--- config.mk ---
export PLATFORM = asap7
export DESIGN_NAME = vec_vsetvl_unit
export DESIGN_NICKNAME = d
export VERILOG_FILES = /design/src/rtl/vec_vsetvl_unit_pkg.sv /design/src/rtl/vec_vlmax_calc.sv /design/src/rtl/vec_vsetvl_unit.sv
export SDC_FILE = /design/constraint.sdc
export NUM_CORES = 1
export LEC_CHECK = 0
export BUFFER_PORTS_ARGS = -buffer_cell BUFx2_ASAP7_75t_R
export CORE_ASPECT_RATIO = 0.9
export CORE_MARGIN = 0.75
export CORE_UTILIZATION = 55
export CORNER = BC
export DETAILED_ROUTE_END_ITERATION = 10
export GPL_TIMING_DRIVEN = 0
export PLACE_DENSITY = 0.93
export SLEW_MARGIN = 20
export SYNTH_ARGS = -nofsm -noshare
export SYNTH_HDL_FRONTEND = slang
export SYNTH_SLANG_ARGS = --single-unit
--- constraint.sdc ---
# times in ps, capacitances in fF
create_clock -name clk -period 550 [get_ports clk]
set_input_delay 55 -clock clk [delete_from_list [all_inputs] [get_ports clk]]
set_output_delay 55 -clock clk [all_outputs]
set_load 0.5 [all_outputs]
--- src/rtl/vec_vsetvl_unit_pkg.sv ---
// rtl/vec_vsetvl_unit_pkg.sv - vset* decode constants, vtype field layout and unit state types
package vec_vsetvl_unit_pkg;

  localparam logic [6:0] VSET_OPCODE = 7'h57;
  localparam logic [2:0] VSET_FUNCT3 = 3'b111;

  localparam int VTYPE_VLMUL_LSB = 0;
  localparam int VTYPE_VSEW_LSB  = 3;
  localparam int VTYPE_RSVD_LSB  = 8;

  typedef enum logic [2:0] {
    LMUL_1    = 3'd0,
    LMUL_2    = 3'd1,
    LMUL_4    = 3'd2,
    LMUL_8    = 3'd3,
    LMUL_RSVD = 3'd4,
    LMUL_F8   = 3'd5,
    LMUL_F4   = 3'd6,
    LMUL_F2   = 3'd7
  } vlmul_e;

  typedef enum logic [2:0] {
    EW_8  = 3'd0,
    EW_16 = 3'd1,
    EW_32 = 3'd2,
    EW_64 = 3'd3
  } vew_e;

  typedef enum logic [1:0] {
    ST_IDLE,
    ST_CALC,
    ST_COMMIT,
    ST_RESP
  } vsetvl_state_e;

  typedef enum logic [1:0] {
    VSET_NONE,
    VSET_VLI,
    VSET_IVLI,
    VSET_VL
  } vset_kind_e;

  function automatic vset_kind_e vset_decode(input logic [31:0] inst);
    vset_decode = VSET_NONE;
    if (inst[6:0] == VSET_OPCODE && inst[14:12] == VSET_FUNCT3) begin
      if (!inst[31])
        vset_decode = VSET_VLI;
      else if (inst[30])
        vset_decode = VSET_IVLI;
      else if (inst[29:25] == 5'b00000)
        vset_decode = VSET_VL;
    end
  endfunction

endpackage

--- src/rtl/vec_vlmax_calc.sv ---
// rtl/vec_vlmax_calc.sv - vtype legality, VLMAX and granted vl, purely combinational
module vec_vlmax_calc
  import vec_vsetvl_unit_pkg::*;
#(
  parameter int XLEN = 32,
  parameter int VLEN = 512
) (
  input  logic [2:0]      vsew_i,
  input  logic [2:0]      vlmul_i,
  input  logic            rsvd_i,
  input  logic [XLEN-1:0] avl_i,
  output logic            vill_o,
  output logic [XLEN-1:0] vl_o
);

  localparam logic [XLEN-1:0] VLEN_X = XLEN'(VLEN);

  logic [2:0]      shamt;
  logic [XLEN-1:0] vlmax;

  // VLEN/SEW via right shift by log2(SEW); LMUL is a left shift since only integer LMUL is legal
  always_comb begin
    vill_o = rsvd_i || (vsew_i > EW_64) || (vlmul_i >= LMUL_RSVD);
    shamt  = 3'd3 + {1'b0, vsew_i[1:0]};
    vlmax  = (VLEN_X >> shamt) << vlmul_i[1:0];
    if (vill_o)
      vl_o = '0;
    else if (avl_i <= vlmax)
      vl_o = avl_i;
    else
      vl_o = vlmax;
  end

endmodule

--- src/rtl/vec_vsetvl_unit.sv ---
// rtl/vec_vsetvl_unit.sv - vsetvli/vsetivli/vsetvl execution, CSR commit and rd response
module vec_vsetvl_unit
  import vec_vsetvl_unit_pkg::*;
#(
  parameter int XLEN = 32,
  parameter int VLEN = 512
) (
  input  logic            clk,
  input  logic            n_rst,
  input  logic [XLEN-1:0] inst_i,
  input  logic [XLEN-1:0] rs1_i,
  input  logic [XLEN-1:0] rs2_i,
  input  logic            inst_valid_i,
  output logic            inst_ready_o,
  input  logic [XLEN-1:0] cur_vl_i,
  output logic [XLEN-1:0] vtype_o,
  output logic [XLEN-1:0] vl_o,
  output logic            csrwr_en_o,
  output logic [4:0]      rd_addr_o,
  output logic [XLEN-1:0] rd_data_o,
  output logic            rd_valid_o,
  input  logic            rd_ready_i,
  output logic            illegal_o
);

  localparam logic [XLEN-1:0] VTYPE_ILL = {1'b1, {(XLEN-1){1'b0}}};

  vsetvl_state_e   state_q, state_d;
  logic            inst_ready_q, inst_ready_d;
  logic            csrwr_en_q, csrwr_en_d;
  logic            rd_valid_q, rd_valid_d;
  logic            illegal_q, illegal_d;
  logic [XLEN-1:0] vtype_q, vtype_d;
  logic [XLEN-1:0] vl_q, vl_d;
  logic [XLEN-1:0] rd_data_q, rd_data_d;
  logic [4:0]      rd_addr_q, rd_addr_d;
  logic [XLEN-1:0] vtype_raw_q, vtype_raw_d;
  logic [XLEN-1:0] avl_q, avl_d;
  logic [4:0]      rd_q, rd_d;
  logic            rs1_zero_q, rs1_zero_d;

  vset_kind_e      kind;
  logic [XLEN-1:0] avl_sel;
  logic            vill_calc;
  logic [XLEN-1:0] vl_calc;

  assign kind = vset_decode(inst_i[31:0]);

  // rs1=x0 with rd!=x0 requests VLMAX; with rd=x0 it keeps the current vl where still legal
  assign avl_sel = !rs1_zero_q      ? avl_q :
                   (rd_q != 5'd0)   ? {XLEN{1'b1}} : cur_vl_i;

  vec_vlmax_calc #(
    .XLEN (XLEN),
    .VLEN (VLEN)
  ) u_vlmax_calc (
    .vsew_i  (vtype_raw_q[VTYPE_VSEW_LSB +: 3]),
    .vlmul_i (vtype_raw_q[VTYPE_VLMUL_LSB +: 3]),
    .rsvd_i  (|vtype_raw_q[XLEN-1:VTYPE_RSVD_LSB]),
    .avl_i   (avl_sel),
    .vill_o  (vill_calc),
    .vl_o    (vl_calc)
  );

  always_comb begin
    state_d      = state_q;
    inst_ready_d = inst_ready_q;
    csrwr_en_d   = 1'b0;
    rd_valid_d   = rd_valid_q;
    illegal_d    = 1'b0;
    vtype_d      = vtype_q;
    vl_d         = vl_q;
    rd_data_d    = rd_data_q;
    rd_addr_d    = rd_addr_q;
    vtype_raw_d  = vtype_raw_q;
    avl_d        = avl_q;
    rd_d         = rd_q;
    rs1_zero_d   = rs1_zero_q;

    case (state_q)
      ST_IDLE: begin
        inst_ready_d = 1'b1;
        if (inst_valid_i) begin
          if (kind == VSET_NONE) begin
            illegal_d = 1'b1;
          end else begin
            state_d      = ST_CALC;
            inst_ready_d = 1'b0;
            rd_d         = inst_i[11:7];
            avl_d        = rs1_i;
            rs1_zero_d   = (inst_i[19:15] == 5'd0);
            case (kind)
              VSET_IVLI: begin
                vtype_raw_d = XLEN'(inst_i[29:20]);
                avl_d       = XLEN'(inst_i[19:15]);
                rs1_zero_d  = 1'b0;
              end
              VSET_VL:  vtype_raw_d = rs2_i;
              default:  vtype_raw_d = XLEN'(inst_i[30:20]);
            endcase
          end
        end
      end
      ST_CALC: begin
        vtype_d    = vill_calc ? VTYPE_ILL : {{(XLEN-8){1'b0}}, vtype_raw_q[7:0]};
        vl_d       = vl_calc;
        csrwr_en_d = 1'b1;
        state_d    = ST_COMMIT;
      end
      ST_COMMIT: begin
        rd_valid_d = 1'b1;
        rd_data_d  = vl_q;
        rd_addr_d  = rd_q;
        state_d    = ST_RESP;
      end
      ST_RESP: begin
        if (rd_ready_i) begin
          rd_valid_d   = 1'b0;
          inst_ready_d = 1'b1;
          state_d      = ST_IDLE;
        end
      end
      default: begin
        state_d      = ST_IDLE;
        inst_ready_d = 1'b1;
        rd_valid_d   = 1'b0;
      end
    endcase
  end

  always_ff @(posedge clk or negedge n_rst) begin
    if (!n_rst) begin
      state_q      <= ST_IDLE;
      inst_ready_q <= 1'b1;
      csrwr_en_q   <= 1'b0;
      rd_valid_q   <= 1'b0;
      illegal_q    <= 1'b0;
      vtype_q      <= VTYPE_ILL;
      vl_q         <= '0;
      rd_data_q    <= '0;
      rd_addr_q    <= '0;
      vtype_raw_q  <= '0;
      avl_q        <= '0;
      rd_q         <= '0;
      rs1_zero_q   <= 1'b0;
    end else begin
      state_q      <= state_d;
      inst_ready_q <= inst_ready_d;
      csrwr_en_q   <= csrwr_en_d;
      rd_valid_q   <= rd_valid_d;
      illegal_q    <= illegal_d;
      vtype_q      <= vtype_d;
      vl_q         <= vl_d;
      rd_data_q    <= rd_data_d;
      rd_addr_q    <= rd_addr_d;
      vtype_raw_q  <= vtype_raw_d;
      avl_q        <= avl_d;
      rd_q         <= rd_d;
      rs1_zero_q   <= rs1_zero_d;
    end
  end

  assign inst_ready_o = inst_ready_q;
  assign csrwr_en_o   = csrwr_en_q;
  assign rd_valid_o   = rd_valid_q;
  assign illegal_o    = illegal_q;
  assign vtype_o      = vtype_q;
  assign vl_o         = vl_q;
  assign rd_data_o    = rd_data_q;
  assign rd_addr_o    = rd_addr_q;

endmodule
# Word level (Yosys, flattened, before mapping)
# Index checks and enable logic that the tools add are counted.
word_totals:
  ff_bits: 177
  in_bits: 132
op_classes:
  add_sub_neg: 1
  magnitude_cmp: 3
  eq_ne: 10
  shift: 2
  muxes: 25
  bitwise_logic: 1
  reduce_logical: 15
op_table:
  columns: ["operator", "count"]
  rows:
  - ["$mux W32", 6]
  - ["$pmux W32 S2", 1]
  - ["$le A32 B32 Y1", 1]
  - ["$shl A32 B2 Y32", 1]
  - ["$shr A10 B3 Y32 const A", 1]
  - ["$reduce_or A24 Y1", 1]
  - ["$mux W2", 7]
  - ["$logic_not A5 Y1", 2]
  - ["$eq A2 B2 Y1 const B", 4]
  - ["$mux W1", 8]
  - ["$pmux W2 S4", 1]
  - ["$eq A7 B7 Y1 const B", 1]
  - ["$ne A2 B2 Y1 const B", 3]
  - ["$reduce_and A3 Y1", 2]
  - ["$reduce_bool A5 Y1", 1]
  - ["$logic_not A2 Y1", 2]
  - ["$pmux W1 S2", 2]
  - ["$reduce_and A2 Y1", 2]
  - ["$reduce_bool A2 Y1", 2]
  - ["$add A2 B2 Y3 const A", 1]
  - ["$eq A3 B3 Y1 const B", 1]
  - ["$ge A3 B3 Y1 const B", 1]
  - ["$gt A3 B2 Y1 const B", 1]
  - ["$eq A2 B1 Y1 const B", 1]
  - ["3 further kinds", 4]

# Logic depth before layout (Yosys ltp)
# Gate-level depths: netlist (run 1).
depth:
  ltp_word: 9
  ltp_mapped: 9
  depth_no_buf: 8

# Modules after synthesis
# A second synthesis (run 1) with hierarchy kept.
hier_totals:
  hier_cells: 935
  hier_area_um2: 126.219
modules_own_cells:
  columns: ["module", "n_inst", "cells_per_inst", "area_per_inst_um2"]
  rows:
  - ["vec_vsetvl_unit", 1, 778, 110.064]
  - ["vec_vlmax_calc", 1, 157, 16.155]

# Least setup slack after synthesis (run 1)
# Ideal clock, no wire load.
synth_timing:
  path_type: "reg2reg"
  startpoint: "register rd_q[3]"
  endpoint: "register vl_q[4], in the netlist vl_o[4]"
  t_arrival_ps: 274.6
  path_slack_ps: 269.7
  stages_incl_launch_ff: 9
  path_buffers: 0
  path_cell_list: "DFFASRHQNx1 > AND5x2 > AO31x2 > XNOR2x2 > OR5x2 > OA21x2 > OA211x2 > OR2x2 > AO221x2"
synth_via:
  elab_chain_cells: 6
synth_lines:
  columns: ["element", "line_no", "rtl"]
  rows:
  - ["start: declaration", "vec_vsetvl_unit.sv:39", "logic [4:0] rd_q, rd_d;"]
  - ["start signal: assignment", "vec_vsetvl_unit.sv:158", "rd_q <= rd_d;"]
  - ["$reduce_bool A5 Y1 (*)", "vec_vsetvl_unit.sv:51", "(rd_q != 5'd0) ? {XLEN{1'b1}} : cur_vl_i;"]
  - ["$mux W32 (*)", "vec_vsetvl_unit.sv:51", null]
  - ["$mux W32 (*)", "vec_vsetvl_unit.sv:50", "assign avl_sel = !rs1_zero_q ? avl_q :"]
  - ["$le A32 B32 Y1", "vec_vlmax_calc.sv:28", "else if (avl_i <= vlmax)"]
  - ["$mux W32 (*)", "vec_vlmax_calc.sv:28", null]
  - ["$mux W32 (*)", "vec_vlmax_calc.sv:26", "if (vill_o)"]
  - ["end signal: assignment", "vec_vsetvl_unit.sv:153", "vl_q <= vl_d;"]
  - ["end: declaration", "vec_vsetvl_unit.sv:34", "logic [XLEN-1:0] vl_q, vl_d;"]
# Mark *: on every way between the ends. The rest lies on a longest branch, timed or not.
# A chain may end at the register's enable or synchronous reset.

# Worst setup path in the final report (run 1)
layout_timing:
  startpoint: "register rd_q[2]"
  endpoint: "register vl_q[5], in the netlist vl_o[5]"
# The elaborated chain is that of the path after synthesis.

==> results of run 1 <==
==> cell type report <==
type / count / area (sq um) / area share (%)
Timing Repair Buffer: 169 / 12.83 / 11.41
Buffer: 98 / 7.246 / 6.445
Tie cell: 177 / 7.742 / 6.886
Clock inverter: 5 / 0.4520 / 0.4020
Inverter: 118 / 5.161 / 4.591
Clock buffer: 10 / 0.9914 / 0.8819
Tap cell: 88 / 2.566 / 2.282
Sequential cell: 108 / 40.94 / 36.42
Multi-Input combinational cell: 313 / 34.50 / 30.68
==> cells in the mapped netlist, types with 4 or more instances <==
master                   instances  area (sq um)
OAI22x1_ASAP7_75t_R              6        0.8748
NOR3x1_ASAP7_75t_R               4        0.6415
AO221x1_ASAP7_75t_R              5        0.7290
DFFASRHQNx1_ASAP7_75t_R        108         40.94
BUFx2_ASAP7_75t_R               93         6.780
INVx1_ASAP7_75t_R              118         5.161
BUFx3_ASAP7_75t_R                4        0.3499
AO22x1_ASAP7_75t_R              50         6.561
AND2x2_ASAP7_75t_R              17         1.487
OA211x2_ASAP7_75t_R             11         1.283
AOI21x1_ASAP7_75t_R             15         1.750
OA21x2_ASAP7_75t_R              28         2.858
OR4x1_ASAP7_75t_R                7        0.7144
AO21x1_ASAP7_75t_R              26         2.274
AND3x1_ASAP7_75t_R              15         1.312
OR3x1_ASAP7_75t_R               14         1.225
AND4x1_ASAP7_75t_R              18         1.837
NOR2x1_ASAP7_75t_R              24         2.100
OR2x2_ASAP7_75t_R                7        0.6124
NAND2x1_ASAP7_75t_R             31         2.712
AND5x1_ASAP7_75t_R               5        0.5832
==> power breakdown <==
part / switching (mW) / internal [mW] / leakage (nW)
clock network: 0.0992 / 0.0481 / 1.07
registers: 0.0105 / 0.232 / 11.9
logic: 0.0884 / 0.0935 / 45.8
total: 0.198 / 0.374 / 58.7
==> metrics by stage <==
stage,power (mW),setup WS [ps],cells
4_1_cts,0.5726,252.1,1086
5_1_grt,0.5916,246.9,1086
3_3_place_gp,0.4260,259.2,1069
2_1_floorplan,0.3720,269.7,814
6_report,0.5721,251.7,1086
3_5_place_dp,0.4311,256.1,1071
==> placed cells by master, fill, tap and decap left out, types with 4 or more instances in the layout <==
master	n
OR2x2_ASAP7_75t_R	7
TIELOx1_ASAP7_75t_R	69
AND4x1_ASAP7_75t_R	18
AOI21x1_ASAP7_75t_R	15
OA211x2_ASAP7_75t_R	11
NOR2x1_ASAP7_75t_R	24
AO221x1_ASAP7_75t_R	5
INVx1_ASAP7_75t_R	118
DFFASRHQNx1_ASAP7_75t_R	108
AND3x1_ASAP7_75t_R	15
OR3x1_ASAP7_75t_R	14
NOR3x1_ASAP7_75t_R	4
AND5x1_ASAP7_75t_R	5
BUFx2_ASAP7_75t_R	260
AO21x1_ASAP7_75t_R	26
AND2x2_ASAP7_75t_R	17
TIEHIx1_ASAP7_75t_R	108
OAI22x1_ASAP7_75t_R	6
OA21x2_ASAP7_75t_R	28
BUFx3_ASAP7_75t_R	5
OR4x1_ASAP7_75t_R	7
NAND2x1_ASAP7_75t_R	31
BUFx4_ASAP7_75t_R	9
AO22x1_ASAP7_75t_R	50
==> kinds of logic after synthesis <==
family	Yosys count	share of synthesized area [%]
AND/OR/NAND/NOR	150	16.35
flip-flops	108	46.56
other	2	0.09949
buffers and inverters	216	14.11
AO/OA/AOI/OAI	155	21.41
XOR/XNOR	7	1.326
adder cells (fa/ha/maj)	1	0.1492
==> layer usage <==
| metal | GRT usage [%] | vias up | wire length [um] |
|---|---|---|---|
| M7 | 0 | - | 0 |
| M6 | 0 | 0 | 0 |
| M5 | 6.167 | 0 | 155 |
| M4 | 5.138 | 163 | 241 |
| M3 | 21.57 | 586 | 868 |
| M2 | 22.79 | 3380 | 575 |
| M1 | - | 2596 | - |
==> worst max path at each step <==
stage	to	start	depth (start not counted)
2_1_floorplan	vl_o[4]$_DFFE_PN0P_	rd_q[3]$_DFFE_PN0P_	8
3_3_place_gp	vl_o[4]$_DFFE_PN0P_	rd_q[2]$_DFFE_PN0P_	8
3_5_place_dp	vl_o[8]$_DFFE_PN0P_	rd_q[2]$_DFFE_PN0P_	8
4_1_cts	vl_o[8]$_DFFE_PN0P_	rd_q[2]$_DFFE_PN0P_	8
5_1_grt	vl_o[5]$_DFFE_PN0P_	rd_q[2]$_DFFE_PN0P_	8
6_report	vl_o[5]$_DFFE_PN0P_	rd_q[2]$_DFFE_PN0P_	8
==> sequential cells by signal, summed over array words and instances (netlist names) <==
register and cells:
state_q 2, rs1_zero_q 1, illegal_o 1, vtype_o 7
inst_ready_o 1, rd_q 5, avl_q 32, rd_data_o 10
vtype_raw_q 32, rd_addr_o 5, vl_o 10, csrwr_en_o 1
rd_valid_o 1
==> flow_results.xml, run 1 <==
<?xml version="1.0" encoding="UTF-8"?>
<metrics>
  <group name="status">
    <metric name="run_status" unit="">complete, no violations</metric>
  </group>
  <group name="final_layout">
    <metric name="fraction_of_layout_cells_with_a_size_suffix_above_1" unit="%">36.67</metric>
    <metric name="fillerInstances" unit="">787</metric>
    <metric name="finish.instance_area" unit="sq um">112.4</metric>
    <metric name="diodes" unit="">0</metric>
    <metric name="design.final.nets" unit="">1126</metric>
    <metric name="final_core_util" unit="%">71.24</metric>
    <metric name="area_growth" unit="%">27.86</metric>
  </group>
  <group name="worst_setup_path">
    <metric name="critical_path.top_delay_family" unit="">simple AND/OR/NAND/NOR gates</metric>
    <metric name="crit_slowest_cell" unit="">DFFASRHQNx1_ASAP7_75t_R</metric>
    <metric name="regToRegSetupSlack" unit="ps">252</metric>
    <metric name="regToRegEndpoint" unit="">vl_o[5]$_DFFE_PN0P_</metric>
    <metric name="worstRegToRegCells" unit="">8</metric>
    <metric name="critPathBufInv" unit="">0</metric>
    <metric name="critical_path_class" unit="">flip-flop to flip-flop</metric>
    <metric name="crit_end_element" unit="">flip-flop</metric>
    <metric name="cells_along_the_critical_path" unit="">AND5x2 -&gt; AO31x2 -&gt; XNOR2x2 -&gt; OR5x2 -&gt; OR3x1 -&gt; NOR3x1 -&gt; AO21x1 -&gt; AO221x1</metric>
    <metric name="worst_ep_arrival_time" unit="ps">335</metric>
    <metric name="start_kind" unit="">flip-flop</metric>
    <metric name="critPathMaxStageDelay" unit="ps">57</metric>
    <metric name="crit_fanout" unit="">8</metric>
    <metric name="reg2reg_from" unit="">rd_q[2]$_DFFE_PN0P_</metric>
    <metric name="timing.critical_path.required" unit="ps">587</metric>
  </group>
  <group name="sta">
    <metric name="worst-slew-pin-transition" unit="ps">70.01</metric>
    <metric name="fin_worst_skew" unit="ps">5.238</metric>
    <metric name="final-setup-viol-count" unit="">0</metric>
    <metric name="hold_slack" unit="ps">5.527</metric>
    <metric name="setup_tns" unit="ps">0</metric>
    <metric name="max-slew-margin-rel" unit="%">78.12</metric>
    <metric name="timing.final.hold_violations" unit="">0</metric>
    <metric name="grt_setup_unrepaired" unit="">false</metric>
    <metric name="final.min_clock_period" unit="ps">298.3</metric>
    <metric name="post-route-period-util" unit="%">54.24</metric>
    <metric name="clock.fmax" unit="MHz">3352</metric>
    <metric name="timing.final.max_slew_violations" unit="">0</metric>
  </group>
  <group name="grt">
    <metric name="grt_overflow_total" unit="">0</metric>
    <metric name="grt_util_all_layers" unit="%">11.24</metric>
    <metric name="grt_pass1_vias" unit="">6416</metric>
    <metric name="first_pass_grt_wire_length" unit="mm">2.905</metric>
    <metric name="grt_start_max_net_pins" unit="">50</metric>
  </group>
  <group name="yosys">
    <metric name="postSynth.asyncResetShare" unit="%">100.0</metric>
    <metric name="synthDistinctLibCells" unit="">43</metric>
    <metric name="synth.avg_cell_area" unit="sq um">0.1376</metric>
    <metric name="synth_ff_type" unit="">DFFASRHQNx1_ASAP7_75t_R</metric>
    <metric name="synth-seq-area-share" unit="%">46.56</metric>
    <metric name="yosys_register_bits" unit="">108</metric>
    <metric name="yosys_warnings" unit="">1</metric>
    <metric name="post_synth_instance_area" unit="sq um">87.93</metric>
    <metric name="synthCells" unit="">639</metric>
  </group>
  <group name="route">
    <metric name="dr.pass1.iters" unit="">4</metric>
    <metric name="drtAntennaViolNets" unit="">0</metric>
    <metric name="sum_of_routed_wire_length_over_all_layers" unit="mm">1.841</metric>
    <metric name="wl_per_cell" unit="um">1.695</metric>
    <metric name="first_iter_violations" unit="">174</metric>
    <metric name="routed-via-count" unit="">6725</metric>
    <metric name="detail_route.drc_violations" unit="">0</metric>
    <metric name="vias_per_cell" unit="">6.192</metric>
  </group>
  <group name="clocking">
    <metric name="post_cts_resized" unit="">0</metric>
    <metric name="numCtsBuffers" unit="">9</metric>
    <metric name="ctsRootBufferMaster" unit="">BUFx4_ASAP7_75t_R</metric>
    <metric name="maximum_clock_path_buffer_count" unit="">2</metric>
    <metric name="clk_latency" unit="ps">52</metric>
    <metric name="clkSlewWorstSetupHoldPaths" unit="ps">22</metric>
    <metric name="hold_buffers" unit="">0</metric>
    <metric name="cts_setup_buffers" unit="">0</metric>
    <metric name="tritoncts" unit="">done</metric>
    <metric name="clock_sink_count" unit="">108</metric>
    <metric name="h_tree_level_count" unit="">3</metric>
  </group>
  <group name="run">
    <metric name="maxCapViolCount" unit="">0</metric>
  </group>
  <group name="place">
    <metric name="gpl.final_weighted_congestion" unit="">0.5728</metric>
    <metric name="placed_area" unit="sq um">111.0</metric>
    <metric name="place_hpwl" unit="mm">1.555</metric>
    <metric name="buffer_ports.inserted" unit="">167</metric>
  </group>
  <group name="worst_hold_path">
    <metric name="min_delay_worst_type" unit="">input port to asynchronous set/reset pin</metric>
  </group>
  <group name="power_and_ir_drop">
    <metric name="power.static_leakage" unit="nW">58.73</metric>
    <metric name="p_per_area" unit="mW/mm^2">5088</metric>
    <metric name="highest_ir_drop_seen_on_vdd" unit="mV">2.069</metric>
  </group>
  <group name="floorplan">
    <metric name="floorplan.die_area" unit="sq um">200.1</metric>
    <metric name="fp.dieH" unit="um">13.50</metric>
    <metric name="floorplan.core_area" unit="sq um">157.8</metric>
    <metric name="rows" unit="">44</metric>
    <metric name="floorplan.io_pins" unit="">237</metric>
    <metric name="chip_width" unit="um">14.83</metric>
    <metric name="floorplan.initialDensity" unit="%">55.72</metric>
  </group>
</metrics>
No activity file was read; power rests on OpenSTA's default activity.
==> inputs of run 2 (changes only) <==
ABC_AREA = 1   (was not set)
CORE_UTILIZATION = 52   (was 55)
PLACE_DENSITY = 0.88   (was 0.93)
clock period = 310 ps   (was 550 ps; I/O delays follow)
==> run 2 against run 1 <==
  * Die area grew 14%
  * Synthesized cell count grew 9.9%
  * Total power grew 72%
  * Sequential cell count is the same
  * Register-to-register slack lost 210 ps
  * Clock-buffer cell count grew 2
  * Non-clock buffer count grew 75
  * Global-route usage grew 0.18 points
  * Clock skew shrank 0.48 ps
  * Largest power group unchanged
==> flow_results.xml, run 2 <==
<?xml version="1.0" encoding="UTF-8"?>
<metrics>
  <group name="power_and_ir_drop">
    <metric name="power.net_switching" unit="mW">0.3406</metric>
    <metric name="internal_power" unit="mW">0.6426</metric>
    <metric name="clock_power_share" unit="%">30.2</metric>
    <metric name="highest_ir_drop_seen_on_vdd" unit="mV">3.611</metric>
    <metric name="swShare" unit="%">34.64</metric>
    <metric name="total_power" unit="mW">0.9833</metric>
    <metric name="p_per_area" unit="mW/mm^2">7789</metric>
    <metric name="portion_of_total_power_attributed_to_sequential_cells" unit="%">43.0</metric>
    <metric name="power.static_leakage" unit="nW">75.34</metric>
    <metric name="power.share.combinational" unit="%">26.8</metric>
  </group>
  <group name="final_layout">
    <metric name="multi_input_area" unit="sq um">43.26</metric>
    <metric name="design.final.nets" unit="">1259</metric>
    <metric name="most_common_cell_after_layout_fill_and_taps_aside" unit="">BUFx2_ASAP7_75t_R</metric>
    <metric name="sequential_cell_area" unit="sq um">40.94</metric>
    <metric name="layout_common_cells" unit="">BUFx2_ASAP7_75t_R, DFFASRHQNx1_ASAP7_75t_R, TIEHIx1_ASAP7_75t_R</metric>
    <metric name="fraction_of_layout_cells_with_a_size_suffix_above_1" unit="%">37.19</metric>
    <metric name="fillerInstances" unit="">917</metric>
    <metric name="reg_top3" unit="">avl_q: 32 flops, vtype_raw_q: 32 flops</metric>
    <metric name="fin_cells" unit="">1226</metric>
    <metric name="diodes" unit="">0</metric>
    <metric name="area_growth" unit="%">31.32</metric>
  </group>
  <group name="sta">
    <metric name="post-route-period-util" unit="%">87.94</metric>
    <metric name="timing.final.max_slew_violations" unit="">0</metric>
    <metric name="setup_tns" unit="ps">0</metric>
    <metric name="worst-slew-pin-transition" unit="ps">94.67</metric>
    <metric name="final.min_clock_period" unit="ps">272.6</metric>
    <metric name="grt_setup_unrepaired" unit="">false</metric>
    <metric name="hold_slack" unit="ps">1.837</metric>
    <metric name="clock.fmax" unit="MHz">3668</metric>
    <metric name="final-setup-viol-count" unit="">0</metric>
    <metric name="fin_worst_skew" unit="ps">4.754</metric>
    <metric name="max-slew-margin-rel" unit="%">70.41</metric>
    <metric name="timing.final.hold_violations" unit="">0</metric>
  </group>
  <group name="route">
    <metric name="vias_per_cell" unit="">6.106</metric>
    <metric name="wl_per_cell" unit="um">1.681</metric>
    <metric name="detail_route.drc_violations" unit="">0</metric>
    <metric name="wirelength_m2" unit="um">652</metric>
    <metric name="sum_of_routed_wire_length_over_all_layers" unit="mm">2.061</metric>
    <metric name="drtAntennaViolNets" unit="">0</metric>
    <metric name="routed-via-count" unit="">7486</metric>
    <metric name="first_iter_violations" unit="">144</metric>
    <metric name="m3_wirelength" unit="mm">1.028</metric>
    <metric name="m4RoutedLength" unit="um">244</metric>
    <metric name="dr.pass1.iters" unit="">4</metric>
  </group>
  <group name="yosys">
    <metric name="yosys_warnings" unit="">1</metric>
    <metric name="synthCells" unit="">702</metric>
    <metric name="yosys.area_share.xor_xnor" unit="%">1.502</metric>
    <metric name="synth.avg_cell_area" unit="sq um">0.1369</metric>
    <metric name="combinational_family_with_the_most_area_after_synthesis" unit="">simple AND/OR/NAND/NOR gates</metric>
    <metric name="fraction_of_the_mapped_netlist_area_in_simple_logic_gates" unit="%">22.45</metric>
    <metric name="postSynth.asyncResetShare" unit="%">100.0</metric>
    <metric name="synth-seq-area-share" unit="%">42.59</metric>
    <metric name="synth_top_cell_area_share" unit="%">42.59</metric>
    <metric name="yosys_register_bits" unit="">108</metric>
    <metric name="yosysMostFrequentCell" unit="">DFFASRHQNx1_ASAP7_75t_R</metric>
    <metric name="synth_top_cells_by_count" unit="">DFFASRHQNx1_ASAP7_75t_R, NAND2x1_ASAP7_75t_R, BUFx2_ASAP7_75t_R</metric>
    <metric name="synthDistinctLibCells" unit="">38</metric>
    <metric name="post-synth-top-area-cell" unit="">DFFASRHQNx1_ASAP7_75t_R</metric>
    <metric name="synth_compound_area_share" unit="%">20.92</metric>
    <metric name="yosys-top-cells-area" unit="">DFFASRHQNx1_ASAP7_75t_R, NAND2x1_ASAP7_75t_R, OAI22x1_ASAP7_75t_R</metric>
    <metric name="post_synth_instance_area" unit="sq um">96.13</metric>
    <metric name="post_synth_fa_ha_maj_area_fraction" unit="%">0.1365</metric>
    <metric name="synth_ff_type" unit="">DFFASRHQNx1_ASAP7_75t_R</metric>
  </group>
  <group name="clocking">
    <metric name="tritoncts" unit="">done</metric>
    <metric name="clk_latency" unit="ps">52</metric>
    <metric name="post_cts_resized" unit="">0</metric>
    <metric name="numCtsBuffers" unit="">9</metric>
    <metric name="h_tree_level_count" unit="">3</metric>
    <metric name="ctsRootBufferMaster" unit="">BUFx4_ASAP7_75t_R</metric>
    <metric name="maximum_clock_path_buffer_count" unit="">2</metric>
    <metric name="hold_buffers" unit="">69</metric>
    <metric name="cts_setup_buffers" unit="">0</metric>
    <metric name="clkSlewWorstSetupHoldPaths" unit="ps">24</metric>
    <metric name="clock_sink_count" unit="">108</metric>
  </group>
  <group name="worst_setup_path">
    <metric name="start_kind" unit="">flip-flop</metric>
    <metric name="reg2reg_from" unit="">rd_q[3]$_DFFE_PN0P_</metric>
    <metric name="worst_ep_arrival_time" unit="ps">309</metric>
    <metric name="regToRegEndpoint" unit="">vl_o[9]$_DFFE_PN0P_</metric>
    <metric name="crit_end" unit="">vl_o[9]$_DFFE_PN0P_</metric>
    <metric name="timing.critical_path.required" unit="ps">347</metric>
    <metric name="regToRegSetupSlack" unit="ps">37</metric>
    <metric name="crit_fanout" unit="">10</metric>
    <metric name="worst_setup_sp" unit="">rd_q[3]$_DFFE_PN0P_</metric>
    <metric name="crit_end_element" unit="">flip-flop</metric>
    <metric name="worstRegToRegCells" unit="">12</metric>
    <metric name="critical_path_class" unit="">flip-flop to flip-flop</metric>
  </group>
  <group name="worst_hold_path">
    <metric name="min_delay_worst_type" unit="">input port to flip-flop</metric>
  </group>
  <group name="floorplan">
    <metric name="rows" unit="">47</metric>
    <metric name="fp.dieH" unit="um">14.40</metric>
    <metric name="floorplan.initialDensity" unit="%">52.93</metric>
    <metric name="floorplan.io_pins" unit="">237</metric>
    <metric name="chip_width" unit="um">15.83</metric>
    <metric name="floorplan.core_area" unit="sq um">181.6</metric>
    <metric name="floorplan.die_area" unit="sq um">227.9</metric>
  </group>
  <group name="place">
    <metric name="buffer_ports.inserted" unit="">166</metric>
    <metric name="dp.cells" unit="">1139</metric>
    <metric name="gpl.final_weighted_congestion" unit="">0.5499</metric>
    <metric name="place_hpwl" unit="mm">1.642</metric>
  </group>
  <group name="grt">
    <metric name="grt_util_all_layers" unit="%">11.41</metric>
    <metric name="first_pass_grt_wire_length" unit="mm">3.350</metric>
    <metric name="grt_pass1_vias" unit="">7271</metric>
    <metric name="grt_start_max_net_pins" unit="">48</metric>
    <metric name="grt_overflow_total" unit="">0</metric>
  </group>
  <group name="status">
    <metric name="run_status" unit="">complete, no violations</metric>
  </group>
  <group name="run">
    <metric name="maxCapViolCount" unit="">0</metric>
  </group>
</metrics>
## run 2: cell types whose count changed after synthesis, sizes merged, moves of 10 or more
| cell | change |
|---|---|
| NOR2 | +36 |
| NAND2 | +60 |
| OR3 | -15 |
| OAI21 | +26 |
| AO22 | -47 |
| AND3 | +10 |
| INV | -38 |
| AO21 | +12 |
| OA211 | -11 |
| OA21 | -14 |
| OAI22 | +43 |
## run 2: critical path: stages (launching register included)
cell	delay (ps)
DFFASRHQNx1_ASAP7_75t_R	49
NAND3x1_ASAP7_75t_R	18
NOR2x1_ASAP7_75t_R	18
BUFx6f_ASAP7_75t_R	22
AOI21x1_ASAP7_75t_R	21
XOR2x2_ASAP7_75t_R	32
NOR2x1_ASAP7_75t_R	11
NAND2x1_ASAP7_75t_R	11
AOI21x1_ASAP7_75t_R	11
OAI21x1_ASAP7_75t_R	19
BUFx6f_ASAP7_75t_R	21
NOR2x1_ASAP7_75t_R	10
OAI21x1_ASAP7_75t_R	10
## run 2: cell type report
cell class / count / share of cell area (%)
plain buffers: 103 / 6.514
clock buffers: 12 / 1.109
clock inverters: 4 / 0.3003
inverters: 80 / 2.864
multi-input cells: 409 / 34.27
flip-flops and latches: 108 / 32.43
well taps: 94 / 2.171
tie cells: 177 / 6.133
repair buffers: 239 / 14.21
## run 2: power groups by stage
stage	registers [mW]	clock network [mW]	logic [mW]
after floorplan	0.434	0	0.160
after global placement	0.438	0	0.234
after detailed placement	0.435	0	0.240
after CTS	0.422	0.300	0.261
after global routing	0.423	0.313	0.279
final	0.422	0.297	0.264
## run 2: cells by family (layout without fill, tap and decap cells)
family | count (synthesis) | count (layout)
xor gates and xnor gates | 9 | 9
AOI/OAI and AO/OA | 168 | 168
other | 2 | 177
DFF | 108 | 108
buffers and inverters | 183 | 438
adders and majority gates | 1 | 1
and+or+nand+nor | 231 | 231
## run 2: stage by stage
step | setup WS (ps) | instance area, sq um | util, %
2_1_floorplan | 63.37 | 103.8 | -
3_3_place_gp | 45.74 | 118.6 | 65.32
3_5_place_dp | 43.52 | 119.3 | 65.68
4_1_cts | 37.23 | 126.1 | 69.43
5_1_grt | 26.76 | 126.2 | 69.51
6_report | 37.38 | 126.2 | 69.51
## run 2: worst min path at each step
stage                          start  slack [ps]                          to  depth (start not counted)
2_1_floorplan                  n_rst           5    inst_ready_o$_DFFE_PN1P_                          0
3_3_place_gp   avl_q[24]$_DFFE_PN0P_          38       avl_q[24]$_DFFE_PN0P_                          1
3_5_place_dp                   n_rst          34    rd_data_o[5]$_DFFE_PN0P_                          1
4_1_cts                        n_rst        0.04         vl_o[9]$_DFFE_PN0P_                          3
5_1_grt                     rs2_i[7]         0.4  vtype_raw_q[7]$_DFFE_PN0P_                          3
6_report                    rs2_i[7]           2  vtype_raw_q[7]$_DFFE_PN0P_                          3
## run 2: per-layer routing
| layer | global-route usage [%] | vias up | share of wire (%) |
|---|---|---|---|
| M7 | 0 | - | 0 |
| M6 | 0 | 0 | 0 |
| M5 | 4.641 | 0 | 6.6 |
| M4 | 3.418 | 167 | 12 |
| M3 | 23.13 | 597 | 50 |
| M2 | 24.76 | 3811 | 32 |
| M1 | - | 2911 | - |
==> inputs of run 3 (changes only) <==
CORE_UTILIZATION = 47   (was 52)
PLACE_DENSITY = 0.76   (was 0.88)
SKIP_LAST_GASP = 1   (was not set)
clock period = 230 ps   (was 310 ps; I/O delays follow)
==> run 3 against run 2 <==
  * The run now ends with negative setup slack unresolved
  * Maximum frequency increased by 3.7%
  * Final cell count up 7.8%
  * Wire length grew 2.3%
  * Largest cell class unchanged
  * Highest routed layer unchanged
==> flow_results.xml, run 3 (synthesis results as in run 2) <==
<?xml version="1.0" encoding="UTF-8"?>
<metrics>
  <group name="floorplan">
    <metric name="chip_width" unit="um">16.57</metric>
    <metric name="fp.dieH" unit="um">15.07</metric>
    <metric name="floorplan.core_area" unit="sq um">203.4</metric>
    <metric name="rows" unit="">50</metric>
    <metric name="floorplan.initialDensity" unit="%">47.26</metric>
    <metric name="floorplan.io_pins" unit="">237</metric>
    <metric name="floorplan.die_area" unit="sq um">249.7</metric>
  </group>
  <group name="place">
    <metric name="placed_area" unit="sq um">119.5</metric>
    <metric name="place_hpwl" unit="mm">1.618</metric>
    <metric name="buffer_ports.inserted" unit="">166</metric>
    <metric name="gpl.final_weighted_congestion" unit="">0.5579</metric>
    <metric name="pre_cts_slack" unit="ps">-36.75</metric>
  </group>
  <group name="clocking">
    <metric name="clock_sink_count" unit="">108</metric>
    <metric name="clkSlewWorstSetupHoldPaths" unit="ps">28</metric>
    <metric name="maximum_clock_path_buffer_count" unit="">2</metric>
    <metric name="tritoncts" unit="">done</metric>
    <metric name="clk_latency" unit="ps">53</metric>
    <metric name="ctsRootBufferMaster" unit="">BUFx4_ASAP7_75t_R</metric>
    <metric name="h_tree_level_count" unit="">3</metric>
    <metric name="numCtsBuffers" unit="">9</metric>
  </group>
  <group name="grt">
    <metric name="first_pass_grt_wire_length" unit="mm">3.422</metric>
    <metric name="grt_busiest_layer" unit="">M2</metric>
    <metric name="grt_overflow_total" unit="">0</metric>
    <metric name="grt_pass1_vias" unit="">7662</metric>
    <metric name="grtUsagem2" unit="%">22.42</metric>
    <metric name="m3_usage" unit="%">21.49</metric>
    <metric name="grt_start_max_net_pins" unit="">40</metric>
    <metric name="gr-usage-m4" unit="%">3.080</metric>
    <metric name="grt_util_all_layers" unit="%">10.45</metric>
  </group>
  <group name="route">
    <metric name="sum_of_routed_wire_length_over_all_layers" unit="mm">2.108</metric>
    <metric name="routed-via-count" unit="">7795</metric>
    <metric name="drtAntennaViolNets" unit="">0</metric>
    <metric name="first_iter_violations" unit="">102</metric>
    <metric name="wl_per_cell" unit="um">1.595</metric>
    <metric name="dr.pass1.iters" unit="">4</metric>
    <metric name="detail_route.drc_violations" unit="">0</metric>
    <metric name="vias_per_cell" unit="">5.896</metric>
  </group>
  <group name="worst_setup_path">
    <metric name="timing.critical_path.required" unit="ps">267</metric>
    <metric name="start_kind" unit="">flip-flop</metric>
    <metric name="crit_fanout" unit="">10</metric>
    <metric name="worst_ep_arrival_time" unit="ps">300</metric>
    <metric name="crit_end" unit="">vl_o[8]$_DFFE_PN0P_</metric>
    <metric name="regToRegSetupSlack" unit="ps">-33</metric>
    <metric name="worst_setup_sp" unit="">rd_q[3]$_DFFE_PN0P_</metric>
    <metric name="worstRegToRegCells" unit="">12</metric>
    <metric name="crit_end_element" unit="">flip-flop</metric>
    <metric name="critical_path_class" unit="">flip-flop to flip-flop</metric>
    <metric name="reg2reg_from" unit="">rd_q[3]$_DFFE_PN0P_</metric>
    <metric name="regToRegEndpoint" unit="">vl_o[8]$_DFFE_PN0P_</metric>
  </group>
  <group name="final_layout">
    <metric name="fraction_of_layout_cells_with_a_size_suffix_above_1" unit="%">41.98</metric>
    <metric name="fillerInstances" unit="">1095</metric>
    <metric name="finish.instance_area" unit="sq um">134.1</metric>
    <metric name="diodes" unit="">0</metric>
    <metric name="final_core_util" unit="%">65.95</metric>
    <metric name="multi_input_area" unit="sq um">43.33</metric>
    <metric name="sequential_cell_area" unit="sq um">40.94</metric>
    <metric name="most_common_cell_after_layout_fill_and_taps_aside" unit="">BUFx2_ASAP7_75t_R</metric>
    <metric name="design.final.nets" unit="">1349</metric>
    <metric name="reg_top3" unit="">avl_q: 32 flops, vtype_raw_q: 32 flops</metric>
    <metric name="layout_common_cells" unit="">BUFx2_ASAP7_75t_R, DFFASRHQNx1_ASAP7_75t_R, TIEHIx1_ASAP7_75t_R</metric>
    <metric name="area_growth" unit="%">39.54</metric>
  </group>
  <group name="power_and_ir_drop">
    <metric name="p_per_area" unit="mW/mm^2">10220</metric>
    <metric name="power.static_leakage" unit="nW">80.45</metric>
    <metric name="highest_ir_drop_seen_on_vdd" unit="mV">7.850</metric>
    <metric name="total_power" unit="mW">1.371</metric>
  </group>
  <group name="sta">
    <metric name="post-route-worst-setup-slack" unit="ps">-32.95</metric>
    <metric name="timing.final.hold_violations" unit="">0</metric>
    <metric name="final.min_clock_period" unit="ps">262.9</metric>
    <metric name="hold_slack" unit="ps">0.6126</metric>
    <metric name="post-route-period-util" unit="%">114.3</metric>
    <metric name="clock.fmax" unit="MHz">3803</metric>
    <metric name="timing.final.max_slew_violations" unit="">0</metric>
    <metric name="fin_worst_skew" unit="ps">6.262</metric>
    <metric name="final-setup-viol-count" unit="">10</metric>
    <metric name="grt_setup_unrepaired" unit="">true</metric>
    <metric name="max-slew-margin-rel" unit="%">59.59</metric>
    <metric name="worst-slew-pin-transition" unit="ps">129.3</metric>
  </group>
  <group name="worst_hold_path">
    <metric name="min-delay-start" unit="">inst_i[10]</metric>
    <metric name="min_delay_worst_type" unit="">input port to flip-flop</metric>
  </group>
  <group name="run">
    <metric name="maxCapViolCount" unit="">0</metric>
  </group>
  <group name="status">
    <metric name="violations_in_the_final_reports" unit="">negative setup slack</metric>
    <metric name="run_status" unit="">complete, but fails checks</metric>
  </group>
</metrics>
[run 3: worst min path at each step]
stage	cells after the start	to
2_1_floorplan	0	inst_ready_o$_DFFE_PN1P_
3_3_place_gp	1	avl_q[17]$_DFFE_PN0P_
5_1_grt	4	rd_q[3]$_DFFE_PN0P_
3_5_place_dp	1	avl_q[19]$_DFFE_PN0P_
6_report	4	rd_q[3]$_DFFE_PN0P_
4_1_cts	4	rd_q[2]$_DFFE_PN0P_
[run 3: critical path, stage by stage (launching register included)]
cell	delay, ps
DFFASRHQNx1_ASAP7_75t_R	49
NAND3x1_ASAP7_75t_R	18
NOR2x1_ASAP7_75t_R	17
BUFx6f_ASAP7_75t_R	20
AOI21x1_ASAP7_75t_R	16
XOR2x2_ASAP7_75t_R	28
NOR2x1_ASAP7_75t_R	12
NAND2x1_ASAP7_75t_R	11
AOI21x1_ASAP7_75t_R	11
OAI21x1_ASAP7_75t_R	20
BUFx6f_ASAP7_75t_R	21
OAI21x1_ASAP7_75t_R	9
OAI21x1_ASAP7_75t_R	11
[run 3: layer usage]
layer / wire (um) / share of wire [%] / up-vias
M1: - / - / 3091
M2: 715 / 34 / 3965
M3: 1035 / 49 / 569
M4: 222 / 11 / 170
M5: 135 / 6.4 / 0
M6: 0 / 0 / 0
M7: 0 / 0 / -
[run 3: report_power, final]
part           leakage [nW]  internal [mW]  switching [mW]  total, mW
Combinational          66.3          0.176           0.212      0.388
Clock                  1.44          0.143           0.270      0.412
Sequential             12.7          0.554          0.0159      0.570
Total                  80.5          0.873           0.498       1.37
[run 3: timing repair]
item                                    in CTS  in global routing
hold buffers                               148                  3
gates resized for setup                      1                  3
endpoints found under the hold margin      111                  3
setup buffers                                9                  1
pin swaps                                    6                  9
endpoints found under the setup margin      10                 10
gates cloned                                 0                  0
[run 3: area by class of cell]
class | instances | share of cell area (%)
timing repair buffer | 329 | 18.41
tap | 100 | 2.174
clock inverter | 6 | 1.174
inverter | 80 | 2.696
sequential | 108 | 30.52
multi-input combinational | 409 | 32.30
clock buffer | 10 | 0.8152
tie | 177 | 5.772
buffer | 103 | 6.130
[run 3: per-stage QoR]
stage	std cells	TNS, ps
6_report	1322	-314.4
5_1_grt	1322	-394.7
2_1_floorplan	877	-145.1
4_1_cts	1318	-305.0
3_5_place_dp	1145	-1037
3_3_place_gp	1143	-994.1
